## src/rtl/prog_loader.sv

```systemverilog
// prog_loader
// Receives a framed program over a byte stream and writes it into the CPU
// instruction memory. Every address beyond the loaded program is written with
// FILL_WORD. The CPU is held in reset while the load is in progress and is only
// released once a frame with a correct checksum has been written in full.
//
// Frame: SYNC_BYTE, N[15:8], N[7:0], N words (high byte first), CSUM
//        CSUM = modulo-256 sum of the 2N data bytes.
//
// Ports:
//   CLK, RST          clock, synchronous active-high reset
//   in_data/valid/ready  byte stream in (transfer = in_valid & in_ready)
//   wr_en/addr/data   instruction-memory write port
//   cpu_rst           holds the CPU in reset (active-high)
//   done / err        result of the last load (sticky until next SYNC_BYTE)
module prog_loader #(
    parameter int          ADDR_W    = 8,
    parameter logic [7:0]  SYNC_BYTE = 8'hA5,
    parameter logic [15:0] FILL_WORD = 16'h0000
) (
    input  logic              CLK,
    input  logic              RST,
    input  logic [7:0]        in_data,
    input  logic              in_valid,
    output logic              in_ready,
    output logic              wr_en,
    output logic [ADDR_W-1:0] wr_addr,
    output logic [15:0]       wr_data,
    output logic              cpu_rst,
    output logic              done,
    output logic              err
);

    localparam int              DEPTH    = 2 ** ADDR_W;
    localparam logic [16:0]     DEPTH_17 = 17'(DEPTH);
    localparam logic [ADDR_W:0] LAST_IDX = (ADDR_W + 1)'(DEPTH - 1);

    typedef enum logic [3:0] {
        IDLE, CNT_HI, CNT_LO, D_HI, D_LO, CSUM, FILL, DONE, ERR
    } state_t;

    state_t            state_reg, state_next;
    logic [7:0]        cnt_hi_reg;
    logic [7:0]        hi_reg;
    logic [7:0]        sum_reg;
    // One bit wider than the address so N == DEPTH is representable and the
    // index can step past the last address without wrapping.
    logic [ADDR_W:0]   n_reg;
    logic [ADDR_W:0]   idx_reg;
    logic              wr_en_reg;
    logic [ADDR_W-1:0] wr_addr_reg;
    logic [15:0]       wr_data_reg;
    logic              cpu_rst_reg;
    logic              done_reg;
    logic              err_reg;

    logic              accept;
    logic              is_sync;
    logic [15:0]       cnt_full;
    logic              cnt_oversize;
    logic              csum_ok;
    logic              last_word;

    // No bytes are taken while the fill sweep owns the write port.
    assign in_ready     = !RST && (state_reg != FILL);
    assign accept       = in_valid && in_ready;
    assign is_sync      = (in_data == SYNC_BYTE);
    assign cnt_full     = {cnt_hi_reg, in_data};
    assign cnt_oversize = ({1'b0, cnt_full} > DEPTH_17);
    assign csum_ok      = (in_data == sum_reg);
    assign last_word    = ((idx_reg + 1'b1) == n_reg);

    always_ff @(posedge CLK) begin
        if (RST) begin
            state_reg <= IDLE;
        end else begin
            state_reg <= state_next;
        end
    end

    always_comb begin
        state_next = state_reg;
        case (state_reg)
            IDLE, DONE, ERR: if (accept && is_sync) state_next = CNT_HI;
            CNT_HI:          if (accept) state_next = CNT_LO;
            CNT_LO: begin
                if (accept) begin
                    if (cnt_oversize)        state_next = ERR;
                    else if (cnt_full == '0) state_next = CSUM;
                    else                     state_next = D_HI;
                end
            end
            D_HI:            if (accept) state_next = D_LO;
            D_LO:            if (accept) state_next = last_word ? CSUM : D_HI;
            CSUM: begin
                if (accept) begin
                    if (!csum_ok)        state_next = ERR;
                    else if (n_reg[ADDR_W]) state_next = DONE;  // N == DEPTH: nothing to fill
                    else                 state_next = FILL;
                end
            end
            FILL:            if (idx_reg == LAST_IDX) state_next = DONE;
            default:         state_next = IDLE;
        endcase
    end

    always_ff @(posedge CLK) begin
        if (RST) begin
            cnt_hi_reg  <= '0;
            hi_reg      <= '0;
            sum_reg     <= '0;
            n_reg       <= '0;
            idx_reg     <= '0;
            wr_en_reg   <= 1'b0;
            wr_addr_reg <= '0;
            wr_data_reg <= '0;
            cpu_rst_reg <= 1'b1;
            done_reg    <= 1'b0;
            err_reg     <= 1'b0;
        end else begin
            wr_en_reg <= 1'b0;
            case (state_reg)
                IDLE, DONE, ERR: begin
                    // Release the CPU one cycle after a successful load lands.
                    if (state_reg == DONE) cpu_rst_reg <= 1'b0;
                    if (accept && is_sync) begin
                        cpu_rst_reg <= 1'b1;
                        done_reg    <= 1'b0;
                        err_reg     <= 1'b0;
                        sum_reg     <= '0;
                        idx_reg     <= '0;
                    end
                end
                CNT_HI: if (accept) cnt_hi_reg <= in_data;
                CNT_LO: begin
                    if (accept) begin
                        n_reg <= cnt_full[ADDR_W:0];
                        if (cnt_oversize) err_reg <= 1'b1;
                    end
                end
                D_HI: begin
                    if (accept) begin
                        hi_reg  <= in_data;
                        sum_reg <= sum_reg + in_data;
                    end
                end
                D_LO: begin
                    if (accept) begin
                        wr_en_reg   <= 1'b1;
                        wr_addr_reg <= idx_reg[ADDR_W-1:0];
                        wr_data_reg <= {hi_reg, in_data};
                        idx_reg     <= idx_reg + 1'b1;
                        sum_reg     <= sum_reg + in_data;
                    end
                end
                CSUM: begin
                    if (accept) begin
                        if (!csum_ok)           err_reg  <= 1'b1;
                        else if (n_reg[ADDR_W]) done_reg <= 1'b1;
                    end
                end
                FILL: begin
                    // idx_reg already equals N when the sweep starts.
                    wr_en_reg   <= 1'b1;
                    wr_addr_reg <= idx_reg[ADDR_W-1:0];
                    wr_data_reg <= FILL_WORD;
                    idx_reg     <= idx_reg + 1'b1;
                    if (idx_reg == LAST_IDX) done_reg <= 1'b1;
                end
                default: ;
            endcase
        end
    end

    assign wr_en   = wr_en_reg;
    assign wr_addr = wr_addr_reg;
    assign wr_data = wr_data_reg;
    assign cpu_rst = cpu_rst_reg;
    assign done    = done_reg;
    assign err     = err_reg;

endmodule

```

## config.mk

```make
export PLATFORM = ihp-sg13g2
export DESIGN_NAME = prog_loader
export DESIGN_NICKNAME = d
export VERILOG_FILES = /design/src/rtl/prog_loader.sv
export SDC_FILE = /design/constraint.sdc
export NUM_CORES = 1
export LEC_CHECK = 0
export ABC_AREA = 1
export BUFFER_PORTS_ARGS = -buffer_cell sg13g2_buf_2
export CORE_MARGIN = 24
export CORE_UTILIZATION = 58
export CTS_CLUSTER_SIZE = 6
export DETAILED_ROUTE_END_ITERATION = 10
export PLACE_DENSITY = 0.88
export SLEW_MARGIN = 20
export SYNTH_ARGS = -nofsm -noshare
export SYNTH_HDL_FRONTEND = slang
export SYNTH_SLANG_ARGS = --single-unit
```

## constraint.sdc

```tcl
create_clock -name CLK -period 1.6 [get_ports CLK]
set_clock_uncertainty 0.1 [all_clocks]
set_input_delay 0.32 -clock CLK [delete_from_list [all_inputs] [get_ports CLK]]
set_output_delay 0.32 -clock CLK [all_outputs]
set_load 0.1 [all_outputs]
```

## ihp-sg13g2_excerpts/config.mk

```make
# Some lines of ihp-sg13g2/config.mk
# The design's config.mk overrides what is set with ?=.
export DONT_USE_CELLS += \
sg13g2_lgcp_1 \
sg13g2_sighold \
sg13g2_slgcp_1 \
sg13g2_dfrbp_2
export IO_PLACER_V ?= Metal2
export IO_PLACER_H ?= Metal3
export CORE_MARGIN ?= 17.5
export PLACE_DENSITY ?= 0.65
export MIN_ROUTING_LAYER    ?= Metal2
export MAX_ROUTING_LAYER    ?= Metal5
```

## ihp-sg13g2_excerpts/tech.lef

```lef
# Some lines of ihp-sg13g2/lef/sg13g2_tech.lef
LAYER Metal2
  TYPE ROUTING ;
  DIRECTION VERTICAL ;
  PITCH 0.48 ;
  WIDTH 0.20 ;
END Metal2
LAYER Metal3
  TYPE ROUTING ;
  DIRECTION HORIZONTAL ;
  PITCH 0.42 ;
  WIDTH 0.20 ;
END Metal3
LAYER Metal4
  TYPE ROUTING ;
  DIRECTION VERTICAL ;
  PITCH 0.48 ;
  WIDTH 0.20 ;
END Metal4
LAYER Metal5
  TYPE ROUTING ;
  DIRECTION HORIZONTAL ;
  PITCH 0.42 ;
  WIDTH 0.20 ;
END Metal5
# Some lines of ihp-sg13g2/lef/sg13g2_stdcell.lef
SITE CoreSite
  CLASS CORE ;
  SIZE 0.48 BY 3.78 ;
END CoreSite
```

## ihp-sg13g2_excerpts/setRC.tcl

```tcl
# Some lines of ihp-sg13g2/setRC.tcl
# Resistance in kohm and capacitance in pF, per um of wire. Final timing uses extracted values instead.
set_layer_rc -layer Metal2 -resistance 2.53519E-03 -capacitance 1.69121E-04
set_layer_rc -layer Metal3 -resistance 1.54329E-03 -capacitance 1.82832E-04
set_layer_rc -layer Metal4 -resistance 6.31424E-04 -capacitance 1.66454E-04
set_layer_rc -layer Metal5 -resistance 6.84051E-04 -capacitance 8.57431E-05
set_wire_rc -signal -resistance 2.07259E-03 -capacitance 1.73072E-04
set_wire_rc -clock -resistance 2.48603E-03 -capacitance 1.44812E-04
```

## ihp-sg13g2_excerpts/cells.lib

```liberty
/* Excerpt of the cell library that the flow read, with its values unchanged. It holds, for a
   selection of cell families, the type with the most instances after synthesis. Some cells of the
   worst setup path after synthesis are included. Some of that path's arcs have their delay table,
   in full. Everything else is left out. */
/* ihp-sg13g2/lib/sg13g2_stdcell_typ_1p20V_25C.lib */
library (sg13g2_stdcell_typ_1p20V_25C) {
  delay_model : table_lookup;
  capacitive_load_unit (1,pf);
  leakage_power_unit : "1pW";
  time_unit : "1ns";
  voltage_unit : "1V";
  nom_temperature : 25;
  nom_voltage : 1.2;
  operating_conditions (sg13g2_stdcell_typ_1p20V_25C) {
    process : 1;
    temperature : 25;
    voltage : 1.2;
  }
  lu_table_template (TIMING_DELAY_7x7ds1) {
    variable_1 : input_net_transition;
    variable_2 : total_output_net_capacitance;
  }
  cell (sg13g2_a21oi_1) {
    area : 9.072;
    cell_leakage_power : 114.477;
    pin (Y) {
      direction : "output";
      function : "!((A1*A2)+B1)";
    }
    pin (A1) {
      direction : "input";
      capacitance : 0.00301392;
    }
    pin (A2) {
      direction : "input";
      capacitance : 0.00304949;
    }
    pin (B1) {
      direction : "input";
      capacitance : 0.00287829;
    }
  }
  cell (sg13g2_buf_4) {
    area : 14.5152;
    pin (X) {
      direction : "output";
      function : "A";
      timing () {
        related_pin : "A";
        timing_sense : positive_unate;
        timing_type : combinational;
        cell_fall (TIMING_DELAY_7x7ds1) {
          index_1 ("0.0186, 0.0966, 0.174, 0.3294, 0.6408, 1.263, 2.5074");
          index_2 ("0.001, 0.0936, 0.156, 0.2592, 0.432, 0.72, 1.2");
          values ( \
            "0.0624446, 0.126646, 0.162059, 0.219971, 0.3164, 0.47678, 0.744084", \
            "0.0998451, 0.165055, 0.200625, 0.258456, 0.354944, 0.515315, 0.782426", \
            "0.124525, 0.191821, 0.227359, 0.285247, 0.381483, 0.541902, 0.809068", \
            "0.159644, 0.231784, 0.267445, 0.325087, 0.421314, 0.581694, 0.848629", \
            "0.206049, 0.287523, 0.324136, 0.381138, 0.476863, 0.636349, 0.903047", \
            "0.260422, 0.356317, 0.393672, 0.451581, 0.546171, 0.704788, 0.970741", \
            "0.316414, 0.433542, 0.476436, 0.536923, 0.632485, 0.792146, 1.05667" \
          );
        }
      }
    }
    pin (A) {
      direction : "input";
      capacitance : 0.00370215;
    }
  }
  cell (sg13g2_dfrbpq_1) {
    area : 48.9888;
    cell_leakage_power : 510.516;
    pin (Q) {
      direction : "output";
      function : "IQ";
    }
    pin (CLK) {
      direction : "input";
      capacitance : 0.00276968;
    }
    pin (D) {
      direction : "input";
      capacitance : 0.00141962;
    }
    pin (RESET_B) {
      direction : "input";
      capacitance : 0.00508666;
    }
    ff (IQ,IQN) {
      clear : "RESET_B'";
      clocked_on : "CLK";
      next_state : "D";
    }
  }
  cell (sg13g2_o21ai_1) {
    area : 9.072;
    cell_leakage_power : 126.64;
    pin (Y) {
      direction : "output";
      function : "!((A1+A2)*B1)";
      timing () {
        related_pin : "A2";
        timing_sense : negative_unate;
        timing_type : combinational;
        cell_rise (TIMING_DELAY_7x7ds1) {
          index_1 ("0.0186, 0.0966, 0.174, 0.3294, 0.6408, 1.263, 2.5074");
          index_2 ("0.001, 0.0234, 0.039, 0.0648, 0.108, 0.18, 0.3");
          values ( \
            "0.0584838, 0.216364, 0.323736, 0.501108, 0.797254, 1.29094, 2.11355", \
            "0.0878974, 0.251992, 0.359716, 0.537206, 0.834034, 1.32767, 2.1505", \
            "0.108542, 0.286795, 0.394957, 0.572486, 0.869307, 1.3633, 2.186", \
            "0.138326, 0.351492, 0.466028, 0.646014, 0.942668, 1.43697, 2.25916", \
            "0.182284, 0.454787, 0.590403, 0.787454, 1.09313, 1.58775, 2.4096", \
            "0.246029, 0.602823, 0.773941, 1.01491, 1.36082, 1.8818, 2.7062", \
            "0.341258, 0.812032, 1.03885, 1.34698, 1.78162, 2.39048, 3.28783" \
          );
        }
      }
    }
    pin (A1) {
      direction : "input";
      capacitance : 0.00337155;
    }
    pin (A2) {
      direction : "input";
      capacitance : 0.0033406;
    }
    pin (B1) {
      direction : "input";
      capacitance : 0.00320963;
    }
  }
}
```

======== After elaboration in Yosys (flattened, before gate mapping) ========
Cells that the tools add are included.
storage, ports and cells
  register bits after elaboration ......... 74
  logic and storage cells ................. 102
  output and inout bits ................... 29
operators by class
  muxes and demuxes ....................... 38
  add/sub/neg operators ................... 2
  reductions and logical operators ........ 24
  eq/ne operators ......................... 25
  $lt $le $gt $ge ......................... 1
operators by type and width
  kind                                                  count
  2-to-1 mux 4 bit                                      9
  one-hot mux 16 bit (2 select lines)                   1
  one-hot mux 8 bit (2 select lines)                    2
  one-hot mux 4 bit (7 select lines)                    1
  one-hot mux 9 bit (3 select lines)                    1
  2-to-1 mux 8 bit                                      3
  inequality test 2 bit (second input constant)         11
  2-to-1 mux 9 bit                                      2
  equality test 4 x 3 -> 1 bit (second input constant)  4
  > comparator 16 x 9 -> 1 bit (second input constant)  1
  logical NOT 16 bit                                    1
  2-to-1 mux 16 bit                                     1
  2-to-1 mux 1 bit                                      13
  AND reduction 6 bit                                   2
  AND reduction 2 bit                                   5
  adder 9 x 1 -> 9 bit (second input constant)          1
  equality test 9 x 8 -> 1 bit (second input constant)  1
  equality test 9 bit                                   1
  nonzero test 3 bit                                    3
  adder 8 bit                                           1
  equality test 4 x 2 -> 1 bit (second input constant)  2
  equality test 8 bit                                   1
  equality test 8 bit (second input constant)           1
  AND reduction 7 bit                                   1
  14 further kinds                                      21

======== Longest topological paths before layout ========
  word-level depth ........................ 6
  gate-level depth with buffers ........... 15

======== Least setup slack after synthesis ========
OpenSTA, ideal clock, no wires.
  path kind ............................... input port to flip-flop
  start point ............................. input RST
  end point ............................... register wr_addr_reg[6], in the netlist wr_addr[6]
  library setup time ...................... 0.124 ns
  setup slack ............................. -0.205 ns
  stages on the path ...................... 9
  arrival time ............................ 1.580 ns
  buffers on the path ..................... 3
  cells stage by stage .................... buf_2 -> nor2_2 -> nand2_2 -> nor2_2 -> nor2_1 -> buf_4 -> buf_2 -> o21ai_1 -> a21oi_1
between the ends
  longest elaborated chain between the ends .. 5
ends and longest elaborated chain
  item                                    RTL line  RTL
  start: declaration                      22        input logic RST,
  logical NOT 1 bit                       65        assign in_ready = !RST && (state_reg != FILL);
  logical AND 1 bit                       65
  net in_ready                            25        output logic in_ready,
  logical AND 1 bit                       66        assign accept = in_valid && in_ready;
  inequality test 2 bit (no source line)  -
  AND reduction 2 bit (no source line)    -
  end signal: assignment                  150       wr_addr_reg <= idx_reg[ADDR_W-1:0];
  end signal: assignment                  165       wr_addr_reg <= idx_reg[ADDR_W-1:0];
  end: declaration                        51        logic [ADDR_W-1:0] wr_addr_reg;
The timed path passes the listed nets, and every way through them passes these cells.
A chain may end at the register's enable or synchronous reset.

======== Worst setup path in the final report ========
  start point ............................. register idx_reg[0]
  end point ............................... register state_reg[2]
between the ends
  longest elaborated chain between the ends .. 5
  elaborated cells between the ends (all ways) .. 8
ends and longest elaborated chain
  item                                RTL line  RTL
  start: declaration                  49        logic [ADDR_W:0] idx_reg;
  start signal: assignment            152       idx_reg <= idx_reg + 1'b1;
  start signal: assignment            167       idx_reg <= idx_reg + 1'b1;
  adder 9 x 1 -> 9 bit                71        assign last_word = ((idx_reg + 1'b1) == n_reg);
  equality test 9 bit                 71
  2-to-1 mux 3 bit                    94        D_LO: if (accept) state_next = last_word ? CSUM : D_HI;
  2-to-1 mux 4 bit                    94
  one-hot mux 4 bit (7 select lines)  83        case (state_reg)
  end signal: assignment              77        state_reg <= state_next;
  end: declaration                    42        state_t state_reg, state_next;
Parallel ways exist; a longest one is shown, timed or not. The select of a mux whose other input is x is not followed.

======== Cells and area after synthesis, for the excerpt's cell types ========
cells by type
  cell                           count  total area (um^2)
  dfrbpq_1                       74     3625.2
  a21oi_1                        60     544.3
  o21ai_1                        54     489.9
  buf_4                          1      14.5
  types not in the excerpt (23)  249    2104.2
  all cells                      438    6778.1

======== Slew, load and delay along the worst setup path after synthesis ========
OpenSTA, ideal clock, no wires.
launch
  path kind ............................... input port to flip-flop
  arrival at the input port ............... 0.3200 ns
arcs
  cell     timing arc  edge in and out  slew at the input (ns)  fanout  output load (pF)  cell delay (ns)
  buf_2    A to X      fall to fall     0.0000                  9       0.0284            0.0890
  nor2_2   A to Y      fall to rise     0.0550                  3       0.1086            0.3678
  nand2_2  A to Y      rise to fall     0.4573                  7       0.0310            0.2242
  nor2_2   B to Y      fall to rise     0.1762                  9       0.0299            0.1836
  nor2_1   B to Y      rise to fall     0.1606                  1       0.0036            0.0634
  buf_4    A to X      fall to fall     0.0441                  10      0.0328            0.0968
  buf_2    A to X      fall to fall     0.0402                  10      0.0297            0.1099
  o21ai_1  A2 to Y     fall to rise     0.0577                  1       0.0030            0.0872
  a21oi_1  B1 to Y     rise to fall     0.0715                  1       0.0014            0.0384
at the end point
  arrival time ............................ 1.5804 ns
  required time ........................... 1.3756 ns
  setup slack ............................. -0.2048 ns

==> run metrics <==
# setup viols final 3; Final Worst Setup Slack -0.0134 ns; final core occ 79.3%; Internal Power 0.00406 W; crit path DAT 1.72 ns; number of flip-flops in the largest register 16; Die Area 24,400 sq um; sw frac 27.5%; total CTS buffers 17; CTS H-tree lvls 4; final net count 641; beginning of the critical path idx_reg[0]; number of diodes 0; Yosys warning total 1; area of the multi-input gates 2800 sq um; top-level port count 40; RR Startpoint idx_reg[0]; Slew headroom 89.5%; Seq/Total Area, Yosys 53.5%; Synth cell types 27; gr usage total 8.48%; RSZ-0062 raised after global routing yes; P&R area growth vs syn 28.9%; maximum VDD drop 0.00573 V; Rows 27; layout cell share with drive strength beyond 1 16.6%; WL final 14.8 mm; max-cap viol count 0; CTS max path bufs 2; final hold vios 0; later-pin clock latency in the skew report 0.34 ns; remaining antenna violation count after routing 0; Sequential Area 3630 sq um; flop2flop setup slack -0.01 ns; synthesized area 6780 sq um; crit path to state_reg[2]; Reg2Reg Capture Point state_reg[2]; failing checks max-fanout violations, negative setup slack; Tapcells 0; Max FO, Critical Path 3; Power Density 640 nW/um^2; worst-case reg-to-reg path depth 9; WS Path Type register to register; Finished Layout Cells 643; drt drc 0; Mapped Cells 438; Final period util 101%; CTS root buf buf_4; outcome finished, violations left; Die Wd 156 um; DP Worst Slack -0.0723 ns; startpoint class of the critical path register; Initial DRC Count 348; CTS tree done; wire per inst 23.0 um; Via Count 3,736; Post-CTS Hold Buffers 0; hpwl dp 11.2 mm; maximum clock frequency 620 MHz; setup TNS -0.0296 ns; routability cong. 0.535; Reg power frac 51.8%; Pleak 198 nW; first-pass GRT wire length 23.3 mm; register bit total from synthesis 74; Port Buf Inserts 39; Max Slew Vio Count 0; Pre-antenna DRT Iters 4; Die Y 156 um; Primary FF master, synth dfrbpq_1; Synth Area per Inst 15.5 sq um; Net Sw Power 0.00154 W; clk sinks 74; initial antenna violation count 0; drt via density 5.81; FILL cells 448; GRT Residual Overflow 0; DP Cell Count 593; clock share of power 24.1%; Comb pwr share 24.1%; Worst setup EP type register; largest net degree at the start of global routing 17; CTS clk-pin slew, worst paths 0.03 ns; worst-margin pin slew 0.263 ns; vias in the first global route 3,686; Min-Delay Path Class primary input to register; Core ar. 11,000 sq um; Worst EP required 1.71 ns; max-fanout violation count 1; Starting Density 61.5%; Period minus WS final 1.61 ns
-- placed cells by master (no fill, tap or decap), types with 3 or more instances in the layout --
cell type | netlist | final
buf_2 | 3 | 50
xor2_1 | 14 | 14
dfrbpq_1 | 74 | 70
inv_4 | 1 | 4
nor2_1 | 41 | 39
nand4_1 | 5 | 5
nand2_1 | 47 | 44
inv_2 | 5 | 5
nor2_2 | 8 | 10
buf_1 | 12 | 72
a22oi_1 | 13 | 13
dfrbpq_2 | 0 | 4
nor4_1 | 9 | 6
nor4_2 | 0 | 3
a21oi_2 | 0 | 3
nand3_1 | 18 | 18
buf_8 | 0 | 18
xnor2_1 | 6 | 6
a21oi_1 | 60 | 57
nand2_2 | 3 | 6
nor3_1 | 5 | 5
o21ai_1 | 54 | 54
inv_1 | 44 | 47
nand2b_1 | 9 | 8
tiehi | 1 | 74
-- stage by stage --
stage | power, W | instance area, sq um | hold WS, ns
2_1_floorplan | 0.00382 | 7440 | 0.174
3_3_place_gp | 0.00406 | 8020 | 0.173
3_5_place_dp | 0.00413 | 8020 | 0.177
4_1_cts | 0.00550 | 8570 | 0.0863
5_1_grt | 0.00582 | 8740 | 0.0889
6_report | 0.00560 | 8740 | 0.102
-- kinds of logic (layout without fill, tap and decap cells) --
group,after synthesis,count (layout),share of synthesized area [%]
other cells,1,74,0.107
flops,74,74,53.5
buf+inv,66,198,6.13
compound gates,129,129,17.7
xor+xnor,20,20,4.28
simple gates,148,148,18.3
-- synthesized netlist by cell type, types with 6 or more instances --
cell | count | share of area (%)
nand2b_1 | 9 | 1.2
xnor2_1 | 6 | 1.3
a22oi_1 | 13 | 2.1
inv_1 | 44 | 3.5
o21ai_1 | 54 | 7.2
nand3_1 | 18 | 2.4
nor4_1 | 9 | 1.4
nand2_1 | 47 | 5.0
a21oi_1 | 60 | 8.0
xor2_1 | 14 | 3.0
nor2_2 | 8 | 1.3
buf_1 | 12 | 1.3
nor2_1 | 41 | 4.4
dfrbpq_1 | 74 | 53
-- cell type report --
| type | count | area share [%] |
|---|---|---|
| repair buffers | 116 | 11.1 |
| flip-flops and latches | 74 | 41.6 |
| tie cells | 74 | 6.15 |
| clock inverters | 6 | 0.374 |
| clock buffers | 26 | 5.23 |
| inverters | 50 | 3.47 |
| multi-input cells | 297 | 32.1 |
-- power by group through the flow --
| stage | Combinational (W) | Clock [W] | Sequential [W] |
|---|---|---|---|
| 5_1_grt | 0.00146 | 0.00144 | 0.00292 |
| 6_report | 0.00135 | 0.00135 | 0.00290 |
| 2_1_floorplan | 0.000674 | 0 | 0.00315 |
| 3_5_place_dp | 0.00120 | 0 | 0.00292 |
| 4_1_cts | 0.00123 | 0.00137 | 0.00290 |
| 3_3_place_gp | 0.00114 | 0 | 0.00292 |
-- routing by layer --
metal / routed length [um] / global-route usage, % / up-vias
Metal2: 7860 / 23.1 / 1684
Metal4: 1250 / 0.395 / 0
Metal1: - / - / 1859
Metal3: 5670 / 11.8 / 193
Metal5: 0 / 0 / -
-- worst min-delay path by stage --
stage	start	endpoint	slack, ns	cells past startpoint
after floorplan	hi_reg[2]	wr_data[10]	0.17	2
after global placement	wr_addr[4]	wr_addr[4]	0.17	2
after detailed placement	wr_addr[5]	wr_addr[5]	0.18	2
after CTS	in_data[2]	wr_data[2]	0.09	3
after global routing	in_data[2]	wr_data[2]	0.09	3
final	in_data[2]	wr_data[2]	0.10	3
-- worst max-delay path, stage by stage, from the launching register on --
cell and delay [ns]:
dfrbpq_2 0.19, nand3_1 0.12, nor2_2 0.10, nand3_1 0.12
buf_1 0.10, xor2_1 0.11, xnor2_1 0.12, nor4_2 0.17
nand4_1 0.22, a21oi_1 0.11
-- what timing repair did --
action	in CTS	in global routing
endpoints found under the setup margin	19	18
gates resized for setup	3	15
pin swaps	9	14
setup buffers	6	12
No activity file was read; power rests on OpenSTA's default activity.
